$ cat src/rtl/pwm_capture.sv
// PWM capture: measures period and high time of pwm_in in clk cycles, with stuck-input timeout.
// Optional glitch filter after the synchronizer is enabled by defining PWM_CAP_FILTER_EN.
module pwm_capture #(
  parameter int CNT_W      = 16,
  parameter int TIMEOUT    = 65535,
  parameter int FILTER_LEN = 4
) (
  input  logic             clk,
  input  logic             rst_n,
  input  logic             cap_en,
  input  logic             pwm_in,
  output logic [CNT_W-1:0] period_out,
  output logic [CNT_W-1:0] high_out,
  output logic             meas_valid,
  output logic             ovf,
  output logic             stuck,
  output logic             stuck_lvl
);

  localparam logic [CNT_W-1:0] CNT_MAX    = '1;
  localparam logic [CNT_W-1:0] CNT_ONE    = CNT_W'(1);
  localparam logic [CNT_W-1:0] QUIET_LAST = CNT_W'(TIMEOUT - 1);

  if (TIMEOUT < 1 || longint'(TIMEOUT) > ((64'd1 << CNT_W) - 1) || FILTER_LEN < 1) begin : g_param_check
    $error("pwm_capture: TIMEOUT must be 1..2^CNT_W-1 and FILTER_LEN at least 1");
  end

  typedef enum logic [1:0] {
    IDLE,
    WAIT_RISE,
    MEAS_HIGH,
    MEAS_LOW
  } state_t;

  state_t           r_state;
  logic             r_sync1;
  logic             r_sync2;
  logic             r_s_d;
  logic [CNT_W-1:0] r_cnt;
  logic [CNT_W-1:0] r_high;
  logic [CNT_W-1:0] r_quiet;
  logic             r_sat;

  logic             w_s;
  logic             w_rise;
  logic             w_fall;
  logic             w_edge;
  logic             w_cnt_sat;
  logic [CNT_W-1:0] w_cnt_inc;

  // NOTE: every flop uses <= so all registers sample the pre-edge values;
  // with = the second synchronizer stage would collapse into the first.
  always_ff @(posedge clk or negedge rst_n) begin
    if (!rst_n) begin
      r_sync1 <= 1'b0;
      r_sync2 <= 1'b0;
    end else begin
      r_sync1 <= pwm_in;
      r_sync2 <= r_sync1;
    end
  end

`ifdef PWM_CAP_FILTER_EN
  localparam int FW = (FILTER_LEN > 1) ? $clog2(FILTER_LEN) : 1;

  logic [FW-1:0] r_filt_cnt;
  logic          r_filt;

  // Output follows the synchronized input only after FILTER_LEN stable cycles.
  always_ff @(posedge clk or negedge rst_n) begin
    if (!rst_n) begin
      r_filt_cnt <= '0;
      r_filt     <= 1'b0;
    end else if (r_sync2 == r_filt) begin
      r_filt_cnt <= '0;
    end else if (r_filt_cnt == FW'(FILTER_LEN - 1)) begin
      r_filt_cnt <= '0;
      r_filt     <= r_sync2;
    end else begin
      r_filt_cnt <= r_filt_cnt + 1'b1;
    end
  end

  assign w_s = r_filt;
`else
  assign w_s = r_sync2;
`endif

  always_ff @(posedge clk or negedge rst_n) begin
    if (!rst_n) r_s_d <= 1'b0;
    else        r_s_d <= w_s;
  end

  assign w_rise    = w_s & ~r_s_d;
  assign w_fall    = ~w_s & r_s_d;
  assign w_edge    = w_rise | w_fall;
  assign w_cnt_sat = (r_cnt == CNT_MAX);
  assign w_cnt_inc = w_cnt_sat ? r_cnt : r_cnt + 1'b1;

  // The counter holds cycles since the last rising edge of s, counting that edge cycle as 1.
  always_ff @(posedge clk or negedge rst_n) begin
    if (!rst_n) begin
      r_state    <= IDLE;
      r_cnt      <= '0;
      r_high     <= '0;
      r_quiet    <= '0;
      r_sat      <= 1'b0;
      period_out <= '0;
      high_out   <= '0;
      meas_valid <= 1'b0;
      ovf        <= 1'b0;
      stuck      <= 1'b0;
      stuck_lvl  <= 1'b0;
    end else begin
      meas_valid <= 1'b0;
      if (!cap_en) begin
        r_state   <= IDLE;
        r_cnt     <= '0;
        r_quiet   <= '0;
        r_sat     <= 1'b0;
        stuck     <= 1'b0;
        stuck_lvl <= 1'b0;
      end else begin
        unique case (r_state)
          IDLE: begin
            // IDLE is only left on a fresh enable, so this is the 0->1 clear point.
            ovf     <= 1'b0;
            r_state <= WAIT_RISE;
          end

          WAIT_RISE: begin
            if (w_edge) begin
              stuck     <= 1'b0;
              stuck_lvl <= 1'b0;
            end
            if (w_rise) begin
              r_cnt   <= CNT_ONE;
              r_sat   <= 1'b0;
              r_quiet <= '0;
              r_state <= MEAS_HIGH;
            end
          end

          MEAS_HIGH, MEAS_LOW: begin
            r_cnt <= w_cnt_inc;
            if (w_cnt_sat) r_sat <= 1'b1;

            if (r_state == MEAS_HIGH && w_fall) begin
              r_high  <= r_cnt;
              r_quiet <= '0;
              r_state <= MEAS_LOW;
            end else if (r_state == MEAS_LOW && w_rise) begin
              period_out <= r_cnt;
              high_out   <= r_high;
              meas_valid <= 1'b1;
              if (r_sat) ovf <= 1'b1;
              r_cnt      <= CNT_ONE;
              r_sat      <= 1'b0;
              r_quiet    <= '0;
              r_state    <= MEAS_HIGH;
            end else if (r_quiet == QUIET_LAST) begin
              stuck     <= 1'b1;
              stuck_lvl <= w_s;
              r_cnt     <= '0;
              r_sat     <= 1'b0;
              r_quiet   <= '0;
              r_state   <= WAIT_RISE;
            end else begin
              r_quiet <= r_quiet + 1'b1;
            end
          end

          default: r_state <= IDLE;
        endcase
      end
    end
  end

endmodule

$ cat config.mk
export PLATFORM = asap7
export DESIGN_NAME = pwm_capture
export DESIGN_NICKNAME = d
export VERILOG_FILES = /design/src/rtl/pwm_capture.sv
export SDC_FILE = /design/constraint.sdc
export NUM_CORES = 1
export LEC_CHECK = 0
export ABC_AREA = 1
export BUFFER_PORTS_ARGS = -buffer_cell BUFx2_ASAP7_75t_R
export CAP_MARGIN = 20
export CORE_MARGIN = 2
export CORE_UTILIZATION = 35
export CORNER = TC
export CTS_BUF_LIST = BUFx4_ASAP7_75t_R BUFx8_ASAP7_75t_R
export DETAILED_ROUTE_END_ITERATION = 10
export PLACE_DENSITY = 0.56
export SLEW_MARGIN = 20
export SYNTH_ARGS = -nofsm -noshare
export SYNTH_HDL_FRONTEND = slang
export SYNTH_SLANG_ARGS = --single-unit
$ cat constraint.sdc
# times in ps, capacitances in fF
create_clock -name clk -period 235 [get_ports clk]
set_input_delay 23.5 -clock clk [delete_from_list [all_inputs] [get_ports clk]]
set_output_delay 23.5 -clock clk [all_outputs]
set_load 2 [all_outputs]
==> results.md, run 1 <==
* Status: complete, but fails checks
* Failing checks: setup timing
* P&R area growth vs syn at 32.45%
* Delay-heaviest family, CP: flip-flops
* DRC at 0
* Vias/cell at 5.672
* Critical-path maximum fanout at 5
* Diode count at 0
* P_sw at a little under 0.0006 W
* CTS Buf Count at 9
* Origin of the worst setup path: r_sync2
* Initial Util at a little over a third
* Adder-cell share of the synthesized area at 0%
* WHS at between 10 and 15 ps
* Leakage at 78.01 nW
* Average wire per standard cell at roughly 1.6 um
* CP max-delay cell: DFFASRHQNx1
* Final worst path period need at 255.4 ps
* Die H at about 18 um
* Depth of the worst register-to-register path at 9
* #FFs+latches synth at 90
* Final WS setup at -20.36 ps
* Mapped Area at ~73 um2
* Simple-Gate Fraction of Synth Area at about 25%
* Clk pwr share at between 10% and 20%
* Commonest non-fill, non-tap cells in the layout: 96 x BUFx3, 90 x DFFASRHQNx1, 90 x TIEHIx1
* Reg2reg start: r_sync2
* Pre-CTS setup slack at -19.43 ps
* Peak supply drop at between 3 and 4 mV
* Rows at 52
* Achievable Freq at between 3000 and 4000 MHz
* Total Wirelength at 1.431 mm
* Compound-gate portion of the synthesized area at about 15%
* Vias in the first global route at roughly 4.7k
* Clock root cell: BUFx4
* Clock sinks at 90
* Netlist cell types at 35
* Syn Inst Count at slightly above 500
* Pins Over Slew Limit at 0
* Final Hold Fails at 0
* Data required time of the worst path at between 200 and 300 ps
* Hold WC Path Type: in2reg
* PD cells at ~16000 nW/um2
* Comb power frac at 46.3%
* Final Skew at 5.024 ps
* Seq/Total Area, Yosys at between 40% and 50%
* Crit path kind: reg2reg
* TritonCTS clock tree: built
* Vias at around 5k
* Worst-Skew Late Latency at ~66 ps
* Placed Cells at a little over 800
* # setup viols final at 86
* Critical Path AT at about 320 ps
* Sw Share at 38.84%
* Hold Crit Depth at 5
* Final Net Count at around 770
* Routability cong. at 0.5530
* Largest family of logic cells by synthesized area: simple AND/OR/NAND/NOR gates
* Xor/xnor cell area share of the yosys netlist at around 3.3%
* Max incr delay on CP at slightly below 80 ps
* Final std cells w/o fill at 870
* Global-route usage over all layers at 5.309%
* RSZ-0062 raised after global routing: true
* DR pass1 iterations at 4
* Starting DRC count in detailed routing at just under 80
* Period utilisation layout at 108.7%
* Max Cap Violations at 0
* Largest net degree at the start of global routing at 39
* Worst-margin pin slew at 124.1 ps
* Clk pin slew, worst setup/hold paths at about 29 ps
* Die Wd at 18.41 um
* Reg-to-Reg End: r_cnt[6]
* Total chip power at between 0.0015 and 0.002 W
* Htree depth at 3
* CP Launch Type: register
* First-pass GRT wire length at around 2.3 mm
* Top Ports at 40
* Yosys warnings at 1
* Reg2reg setup slack at -20 ps
* Share of cells above drive strength 1 at a little over a third
* Hold Path Sink: stuck_lvl
* Core area at roughly 200 um2
* Die area at 339.0 um2
* Routed Antenna Nets at 0
* Commonest non-fill, non-tap cell in the layout: BUFx3
* Slew headroom at between 60% and 70%
* Deepest clock path buffer count at 2
* Min-delay src: cap_en
* Gr ovfl total at 0
* Hpwl dp at 1.047 mm
* Worst path bufs/invs at 3
* Syn avg cell area at ~0.14 um2
* Crit-path cells: BUFx3 -> NAND2x2 -> NOR2x2 -> NAND2x2 -> INVx2 -> AOI21x1 -> INVx2 -> AOI21x1 -> NOR2x1
* Seq pwr share at ~37%
* Pint at 0.0009227 W
* Critical Path Sink Type: register
* Port bufs at 39
## worst reg2reg max path, stage by stage (launching register included)
cell	delay, ps
DFFASRHQNx1	77
BUFx3	30
NAND2x2	15
NOR2x2	15
NAND2x2	16
INVx2	9
AOI21x1	34
INVx2	24
AOI21x1	19
NOR2x1	12
## power groups by stage
stage	sequential (W)	clock, W	combinational [W]
finish	0.000557	0.000253	0.000698
global route	0.000565	0.000273	0.000739
CTS	0.000559	0.000260	0.000693
detailed placement	0.000572	0	0.000647
global placement	0.000570	0	0.000646
floorplan	0.000570	0	0.000425
## cells by family after synthesis
| logic type | after synthesis |
|---|---|
| simple gates | 187 |
| compound gates | 106 |
| flops | 90 |
| buf+inv | 112 |
| xor+xnor | 15 |
| other cells | 1 |
## through the flow
step | area, um2 | TNS (ps) | util, %
floorplan | 77.13 | -337.7 | -
global placement | 89.56 | -752.5 | 44.58
detailed placement | 89.56 | -864.1 | 44.58
CTS | 94.86 | -914.0 | 47.21
global route | 96.29 | -1630 | 47.92
finish | 96.29 | -883.9 | 47.92
## what timing repair did
action / in CTS / in global routing
hold buffers: 8 / 1
pin swaps: 32 / 21
gates cloned: 8 / 0
endpoints found under the setup margin: 85 / 86
setup buffers: 9 / 7
endpoints found under the hold margin: 28 / 1
resized for setup: 38 / 11
## sequential cells by signal (all words and copies together) (netlist names)
name,count
r_quiet,16
r_cnt,16
stuck,1
meas_valid,1
r_high,16
r_sync2,1
stuck_lvl,1
r_s_d,1
r_state,2
r_sync1,1
high_out,16
period_out,16
r_sat,1
ovf,1
## layer usage
layer / up-vias / track usage, % / wire length, um
M7: - / 0 / 0
M6: 0 / 0 / 0
M5: 0 / 1.358 / 30
M4: 35 / 1.332 / 71
M3: 156 / 11.53 / 762
M2: 2769 / 11.49 / 568
M1: 1975 / - / -
## cells in the mapped netlist, drive strengths merged
library cell / count / area share, %
OA21: 10 / 1.4
DFFASRHQN: 90 / 47
XNOR2: 2 / 0.44
XOR2: 13 / 2.9
AND3: 8 / 1.1
AND2: 9 / 1.2
AOI211: 2 / 0.48
OR2: 1 / 0.12
NOR2: 94 / 12
BUF: 20 / 3.5
AOI21: 17 / 2.7
OAI21: 16 / 2.6
OA211: 2 / 0.32
NAND2: 57 / 7.5
OR3: 3 / 0.36
NAND3: 7 / 1.5
TIEHI: 1 / 0.060
NOR3: 6 / 1.3
OR4: 1 / 0.14
AO21: 50 / 6.0
OAI22: 9 / 1.8
INV: 92 / 5.7
AND4: 1 / 0.14
## cell type report
type	instances	area, um2
sequential	90	34.12
tap	104	3.033
clock buffer	10	1.021
clock inverter	6	0.5103
tie	90	3.937
fill	1063	104.6
inverter	92	4.243
multi-input combinational	308	33.36
timing repair buffer	170	16.07
## worst max-delay path by stage
stage                      to  depth (start not counted)
2_1_floorplan       r_cnt[11]                          7
6_report             r_cnt[6]                          9
3_3_place_gp   period_out[15]                          7
5_1_grt              r_cnt[6]                         10
3_5_place_dp   period_out[14]                          7
4_1_cts              r_cnt[6]                          8
Note: power is estimated with default switching activity, not from simulation.
==> inputs of run 2 (changes only) <==
- PLACE_DENSITY: 0.56 -> not set
==> results.md, run 2 (synthesized netlist as in run 1, its figures left out) <==
* Achievable Freq at 3870 MHz (-1.2%)
* # setup viols final at 65 (-24%)
* Reg2reg setup slack at -23 ps (-3 ps)
* Register area at 34.12 um2 (unchanged)
* Sw Share at 39.38% (+0.55 points)
* Crit path kind: reg2reg
* Clk pwr share at 17.5% (+0.7 points)
* Starting DRC count in detailed routing at 95 (+23%)
* Pins Over Slew Limit at 0 (unchanged)
* Reg2reg start: r_quiet[1]
* Final Net Count at 770 (+0.65%)
* Critical-path maximum fanout at 3 (-2)
* Core area at 200.9 um2 (unchanged)
* Global-route usage over all layers at 5.088% (-0.22 points)
* TritonCTS clock tree: built
* Setup TNS at -774.5 ps (+109.5 ps)
* RSZ-0062 raised after global routing: true
* Final core occ at 48.97% (+1.0 points)
* Port bufs at 39 (unchanged)
* Top Ports at 40 (unchanged)
* Worst-Skew Late Latency at 67 ps (about the same)
* Pint at 0.0009307 W (+0.87%)
* Clk pin slew, worst setup/hold paths at 30 ps (about the same)
* Max Cap Violations at 0 (unchanged)
* Vias/cell at 5.725 (+0.92%)
* Routability cong. at 0.5482 (-0.87%)
* Critical Path Sink Type: register
* Reg-to-Reg End: r_quiet[8]
* DRC at 0 (unchanged)
* Final Skew at 5.140 ps (+0.1155 ps)
* P&R area growth vs syn at 35.34%
* Rows at 52 (unchanged)
* Hpwl dp at 1.020 mm (-2.5%)
* Depth of the worst register-to-register path at 7 (-2)
* Hold Path Sink: stuck_lvl
* Min-delay src: cap_en
* Share of cells above drive strength 1 at 36.06% (+1.1 points)
* Die H at 18.41 um (unchanged)
* Hold Crit Depth at 5 (unchanged)
* CP Launch Type: register
* Data required time of the worst path at 286 ps (-11 ps)
* Final WS setup at -23.43 ps (-3.072 ps)
* Commonest non-fill, non-tap cell in the layout: BUFx3
* P_sw at 0.0006047 W (+3.2%)
* Period utilisation layout at 110.0% (+1.3 points)
* Initial Util at 36.18% (unchanged)
* Status: complete, but fails checks
* Leakage at 82.39 nW (+5.6%)
* FILL cells at 1000 (-5.9%)
* Vias at 5009 (+1.5%)
* Clock root cell: BUFx4
* Average wire per standard cell at 1.663 um (+1.1%)
* Seq pwr share at 36.8% (-0.2 points)
* Area of the multi-input gates at 33.77 um2 (+1.2%)
* Htree depth at 3 (unchanged)
* Final Hold Fails at 0 (unchanged)
* Slew headroom at 57.24% (-4.0 points)
* CTS Buf Count at 9 (unchanged)
* Total Wirelength at 1.455 mm (+1.7%)
* Clock sinks at 90 (unchanged)
* DR pass1 iterations at 3 (-1)
* Failing checks: setup timing
* Worst-margin pin slew at 136.8 ps (+12.69 ps)
* Die Wd at 18.41 um (unchanged)
* Gr ovfl total at 0 (unchanged)
* Comb power frac at 45.7% (-0.6 points)
* Deepest clock path buffer count at 2 (unchanged)
* Largest net degree at the start of global routing at 36 (-7.7%)
* Die area at 339.0 um2 (unchanged)
* Final worst path period need at 258.4 ps (+3.072 ps)
* Routed Antenna Nets at 0 (unchanged)
* Diode count at 0 (unchanged)
* Hold WC Path Type: in2reg
* Commonest non-fill, non-tap cells in the layout: 92 x BUFx3, 90 x DFFASRHQNx1, 90 x TIEHIx1
* Vias in the first global route at 4731 (+0.32%)
* First-pass GRT wire length at 2.292 mm (-2.4%)
* Peak supply drop at 6.069 mV (+55%)
* Critical Path AT at 309 ps (-8 ps)
* PD cells at 15610 nW/um2 (-0.39%)
-- run 2: changes by cell type in the layout (fill, tap and decap cells not counted), moves of 2 or more --
cell	previous run	this run
BUFx6f	19	26
NOR2x2	11	19
BUFx12f	4	6
INVx2	9	6
BUFx3	96	92
NOR2x1	83	75
CKINVDCx5p33	0	2
-- run 2: cell type report --
cell class | instances | area share (%)
flip-flops and latches | 90 | 34.68
multi-input cells | 309 | 34.32
repair buffers | 174 | 17.56
inverters | 92 | 4.298
tie cells | 90 | 4.001
well taps | 104 | 3.082
clock buffers | 10 | 1.037
clock inverters | 6 | 1.023
-- run 2: stage by stage --
stage	total power (W)	instance area [um2]	hold WS, ps	instances	setup WS (ps)
6_report	0.001535	98.39	12.34	875	-23.43
5_1_grt	0.001600	98.39	9.283	875	-30.21
4_1_cts	0.001517	94.77	9.787	854	-20.50
3_3_place_gp	0.001223	89.45	28.98	817	-21.43
2_1_floorplan	0.0009954	77.13	2.337	600	-23.64
3_5_place_dp	0.001227	89.45	29.21	817	-21.52
-- run 2: critical path, cell delays in order, from the launching register on --
cell and delay [ps]:
DFFASRHQNx1 78, BUFx3 30, NOR2x2 15, AND3x4 33
BUFx6f 19, AND3x4 27, XOR2x2 28, NOR2x1 10
-- run 2: routing by layer --
layer | up-vias | track usage, % | wire length, um
M5 | 0 | 1.229 | 27
M7 | - | 0 | 0
M4 | 31 | 1.344 | 85
M6 | 0 | 0 | 0
M3 | 191 | 10.55 | 757
M1 | 1989 | - | -
M2 | 2798 | 11.60 | 585
-- run 2: how the worst max path moves through the flow --
stage / startpoint / end
2_1_floorplan: r_cnt[0] / r_cnt[11]
5_1_grt: r_quiet[1] / r_quiet[8]
3_3_place_gp: r_state[1] / period_out[3]
6_report: r_quiet[1] / r_quiet[8]
3_5_place_dp: r_quiet[6] / r_cnt[4]
4_1_cts: r_s_d / r_quiet[2]
-- run 2: timing repair --
item / CTS / global route
cloned: 3 / 8
setup buffers: 9 / 13
endpoints found under the setup margin: 86 / 86
pin swaps: 38 / 32
hold buffers: 9 / 0
endpoints found under the hold margin: 33 / 0
gates resized for setup: 30 / 32
-- run 2: power by group through the flow --
stage                     clock, W  combinational [W]  sequential (W)
final                     0.000269           0.000702        0.000564
after global routing      0.000286           0.000742        0.000572
after CTS                 0.000272           0.000683        0.000561
after detailed placement         0           0.000654        0.000574
after global placement           0           0.000651        0.000572
after floorplan                  0           0.000425        0.000570
==> inputs of run 3 (changes only) <==
- ABC_AREA: 1 -> 0
- CORE_MARGIN: 2 -> not set
- GPL_ROUTABILITY_DRIVEN: not set -> 0
==> results.md, run 3 <==
* Sw Share at 32.64% (-6.7 points)
* Seq pwr share at 45.6% (+8.8 points)
* Netlist cell types at 36 (+2.9%)
* Largest net degree at the start of global routing at 40 (+11%)
* Initial Util at 35.62% (-0.56 points)
* Final worst path period need at 283.6 ps (+25.21 ps)
* Hpwl dp at 956.9 um (-6.2%)
* Commonest cells post-synth: 90 x DFFASRHQNx1, 52 x OA21x2, 51 x INVx1, 48 x NAND2x1, 27 x AND3x1
* Final core occ at 47.57% (-1.4 points)
* Data required time of the worst path at 296 ps (+10 ps)
* Starting DRC count in detailed routing at 77 (-19%)
* Period utilisation layout at 120.7% (+11 points)
* Crit path kind: reg2reg
* Rows at 50 (-3.8%)
* Global-route usage over all layers at 7.058% (+2.0 points)
* DR pass1 iterations at 3 (unchanged)
* Gr ovfl total at 0 (unchanged)
* Clock sinks at 90 (unchanged)
* Achievable Freq at 3526 MHz (-8.9%)
* Critical-path maximum fanout at 8 (+5)
* Hold WC Path Type: in2async
* Pint at 0.0006321 W (-32%)
* Die Wd at 15.67 um (-15%)
* First-pass GRT wire length at 2.219 mm (-3.2%)
* Reg2reg start: r_quiet[2]
* Average wire per standard cell at 1.810 um (+8.9%)
* Final Hold Fails at 0 (unchanged)
* Syn Inst Count at 427 (-16%)
* Pins Over Slew Limit at 0 (unchanged)
* # setup viols final at 72 (+11%)
* RSZ-0062 raised after global routing: true
* CP Launch Type: register
* Post-Layout Inst Area at 87.39 um2 (-11%)
* FILL cells at 925 (-7.5%)
* Setup TNS at -2052 ps (-1277 ps)
* Status: complete, but fails checks
* DRC at 0 (unchanged)
* Area contributors post-synth: DFFASRHQNx1 52%, OA21x2 8.1%, NAND2x1 6.4%
* Slew headroom at 59.48% (+2.2 points)
* Post-synth ARST share at 100.0% (unchanged)
* Worst-margin pin slew at 129.7 ps (-7.167 ps)
* Origin of the worst setup path: r_quiet[2]
* TritonCTS clock tree: built
* Post-synth top area cell: DFFASRHQNx1
* Vias in the first global route at 4577 (-3.3%)
* Die H at 15.67 um (-15%)
* Peak supply drop at 4.644 mV (-23%)
* Seq/Total Area, Yosys at 52.14% (+5.2 points)
* Htree depth at 3 (unchanged)
* Comb power frac at 24.4% (-21 points)
* Vias/cell at 6.269 (+9.5%)
* Commonest non-fill, non-tap cells in the layout: 90 x DFFASRHQNx1, 90 x TIEHIx1, 89 x BUFx3
* Mapped Area at 65.44 um2 (-10%)
* Vias at 4796 (-4.3%)
* Dpl cell area at 80.89 um2 (-9.6%)
* Clk pwr share at 30.0% (+13 points)
* Ys flop type: DFFASRHQNx1
* Final WS setup at -48.64 ps (-25.21 ps)
* Total Wirelength at 1.385 mm (-4.8%)
* Failing checks: setup timing
* Clock root cell: BUFx4
* Critical Path AT at 344 ps (+35 ps)
* Most common cell in the netlist: DFFASRHQNx1
* Worst-Skew Late Latency at 67 ps (about the same)
* Share of cells above drive strength 1 at 42.11% (+6.0 points)
* Final Net Count at 664 (-14%)
* P&R area growth vs syn at 33.56%
* CTS Buf Count at 9 (unchanged)
* PD cells at 10740 nW/um2 (-31%)
* Yosys warnings at 1 (unchanged)
* Final Skew at 5.528 ps (+0.3888 ps)
* Diode count at 0 (unchanged)
* Port bufs at 39 (unchanged)
* Syn avg cell area at 0.1532 um2 (+7.7%)
* Total chip power at 0.0009386 W (-39%)
* Clk pin slew, worst setup/hold paths at 27 ps (-3 ps)
* Placed Cells at 711 (-13%)
* Final std cells w/o fill at 765 (-13%)
* Leakage at 76.86 nW (-6.7%)
* P_sw at 0.0003064 W (-49%)
* Core area at 183.7 um2 (-8.6%)
* Deepest clock path buffer count at 2 (unchanged)
* Max Cap Violations at 0 (unchanged)
* Critical Path Sink Type: register
* Routed Antenna Nets at 0 (unchanged)
* Top Ports at 40 (unchanged)
* Die area at 245.6 um2 (-28%)
* Share of the synthesized area in the top cell type at 52.14% (+5.2 points)
* #FFs+latches synth at 90 (unchanged)
run 3: critical path, cell delays in order, from the launching register on:
cell and delay, ps:
DFFASRHQNx1 65, OR5x1 63, OR2x2 36, OA211x2 46, OR2x6 34, OA211x2 32
run 3: area by class of cell:
cell class | count | area (um2) | share of cell area [%]
sequential | 90 | 34.12 | 39.04
multi-input combinational | 259 | 27.24 | 31.16
timing repair buffer | 157 | 14.70 | 16.82
tie | 90 | 3.937 | 4.505
tap | 100 | 2.916 | 3.337
inverter | 52 | 2.391 | 2.736
clock buffer | 12 | 1.443 | 1.652
clock inverter | 4 | 0.5978 | 0.6840
timing repair inverter | 1 | 0.05832 | 0.06673
run 3: kinds of logic after synthesis:
kind of cell	synth area share, %
AO/OA/AOI/OAI	17.29
XOR/XNOR	2.451
buffers and inverters	6.996
flip-flops	52.14
other	0.06684
AND/OR/NAND/NOR	21.06
run 3: what timing repair did:
item | in CTS | in global routing
setup endpoints to repair | 85 | 85
pin swaps | 17 | 13
cloned | 7 | 2
hold buffers | 7 | 0
resized for setup | 27 | 6
setup buffers | 13 | 11
hold endpoints to repair | 29 | 0
run 3: stage by stage:
| stage | hold WS [ps] | setup WS, ps |
|---|---|---|
| floorplan | 2.337 | -55.93 |
| global placement | 29.11 | -43.07 |
| detailed placement | 29.45 | -46.42 |
| CTS | 2.761 | -48.92 |
| global route | 1.399 | -54.68 |
| finish | 5.800 | -48.64 |
run 3: final timing paths:
check	to	slack, ps	cells past startpoint
setup / recovery	r_cnt[7]	-49	5
hold / removal	period_out[4]	6	4
setup reg to reg	r_cnt[7]	-49	5
hold reg to reg	r_sync2	47	1
max in group asynchronous	r_quiet[12]	170	4
min in group clk	r_sync1	6	4
run 3: routing by layer:
layer  wire (um)  global-route usage [%]  share of wire (%)  up-vias
M4            97                   2.341                7.0       30
M7             0                       0                  0        -
M3           753                   15.25                 54      193
M6             0                       0                  0        0
M5            26                   1.517                1.9        0
M2           508                   15.13                 37     2753
M1             -                       -                  -     1820
run 3: power by group through the flow:
stage / clock network (W) / logic, W / registers (W)
2_1_floorplan: 0 / 0.000150 / 0.000437
3_3_place_gp: 0 / 0.000217 / 0.000439
3_5_place_dp: 0 / 0.000218 / 0.000440
4_1_cts: 0.000289 / 0.000229 / 0.000429
5_1_grt: 0.000300 / 0.000242 / 0.000431
6_report: 0.000282 / 0.000229 / 0.000428
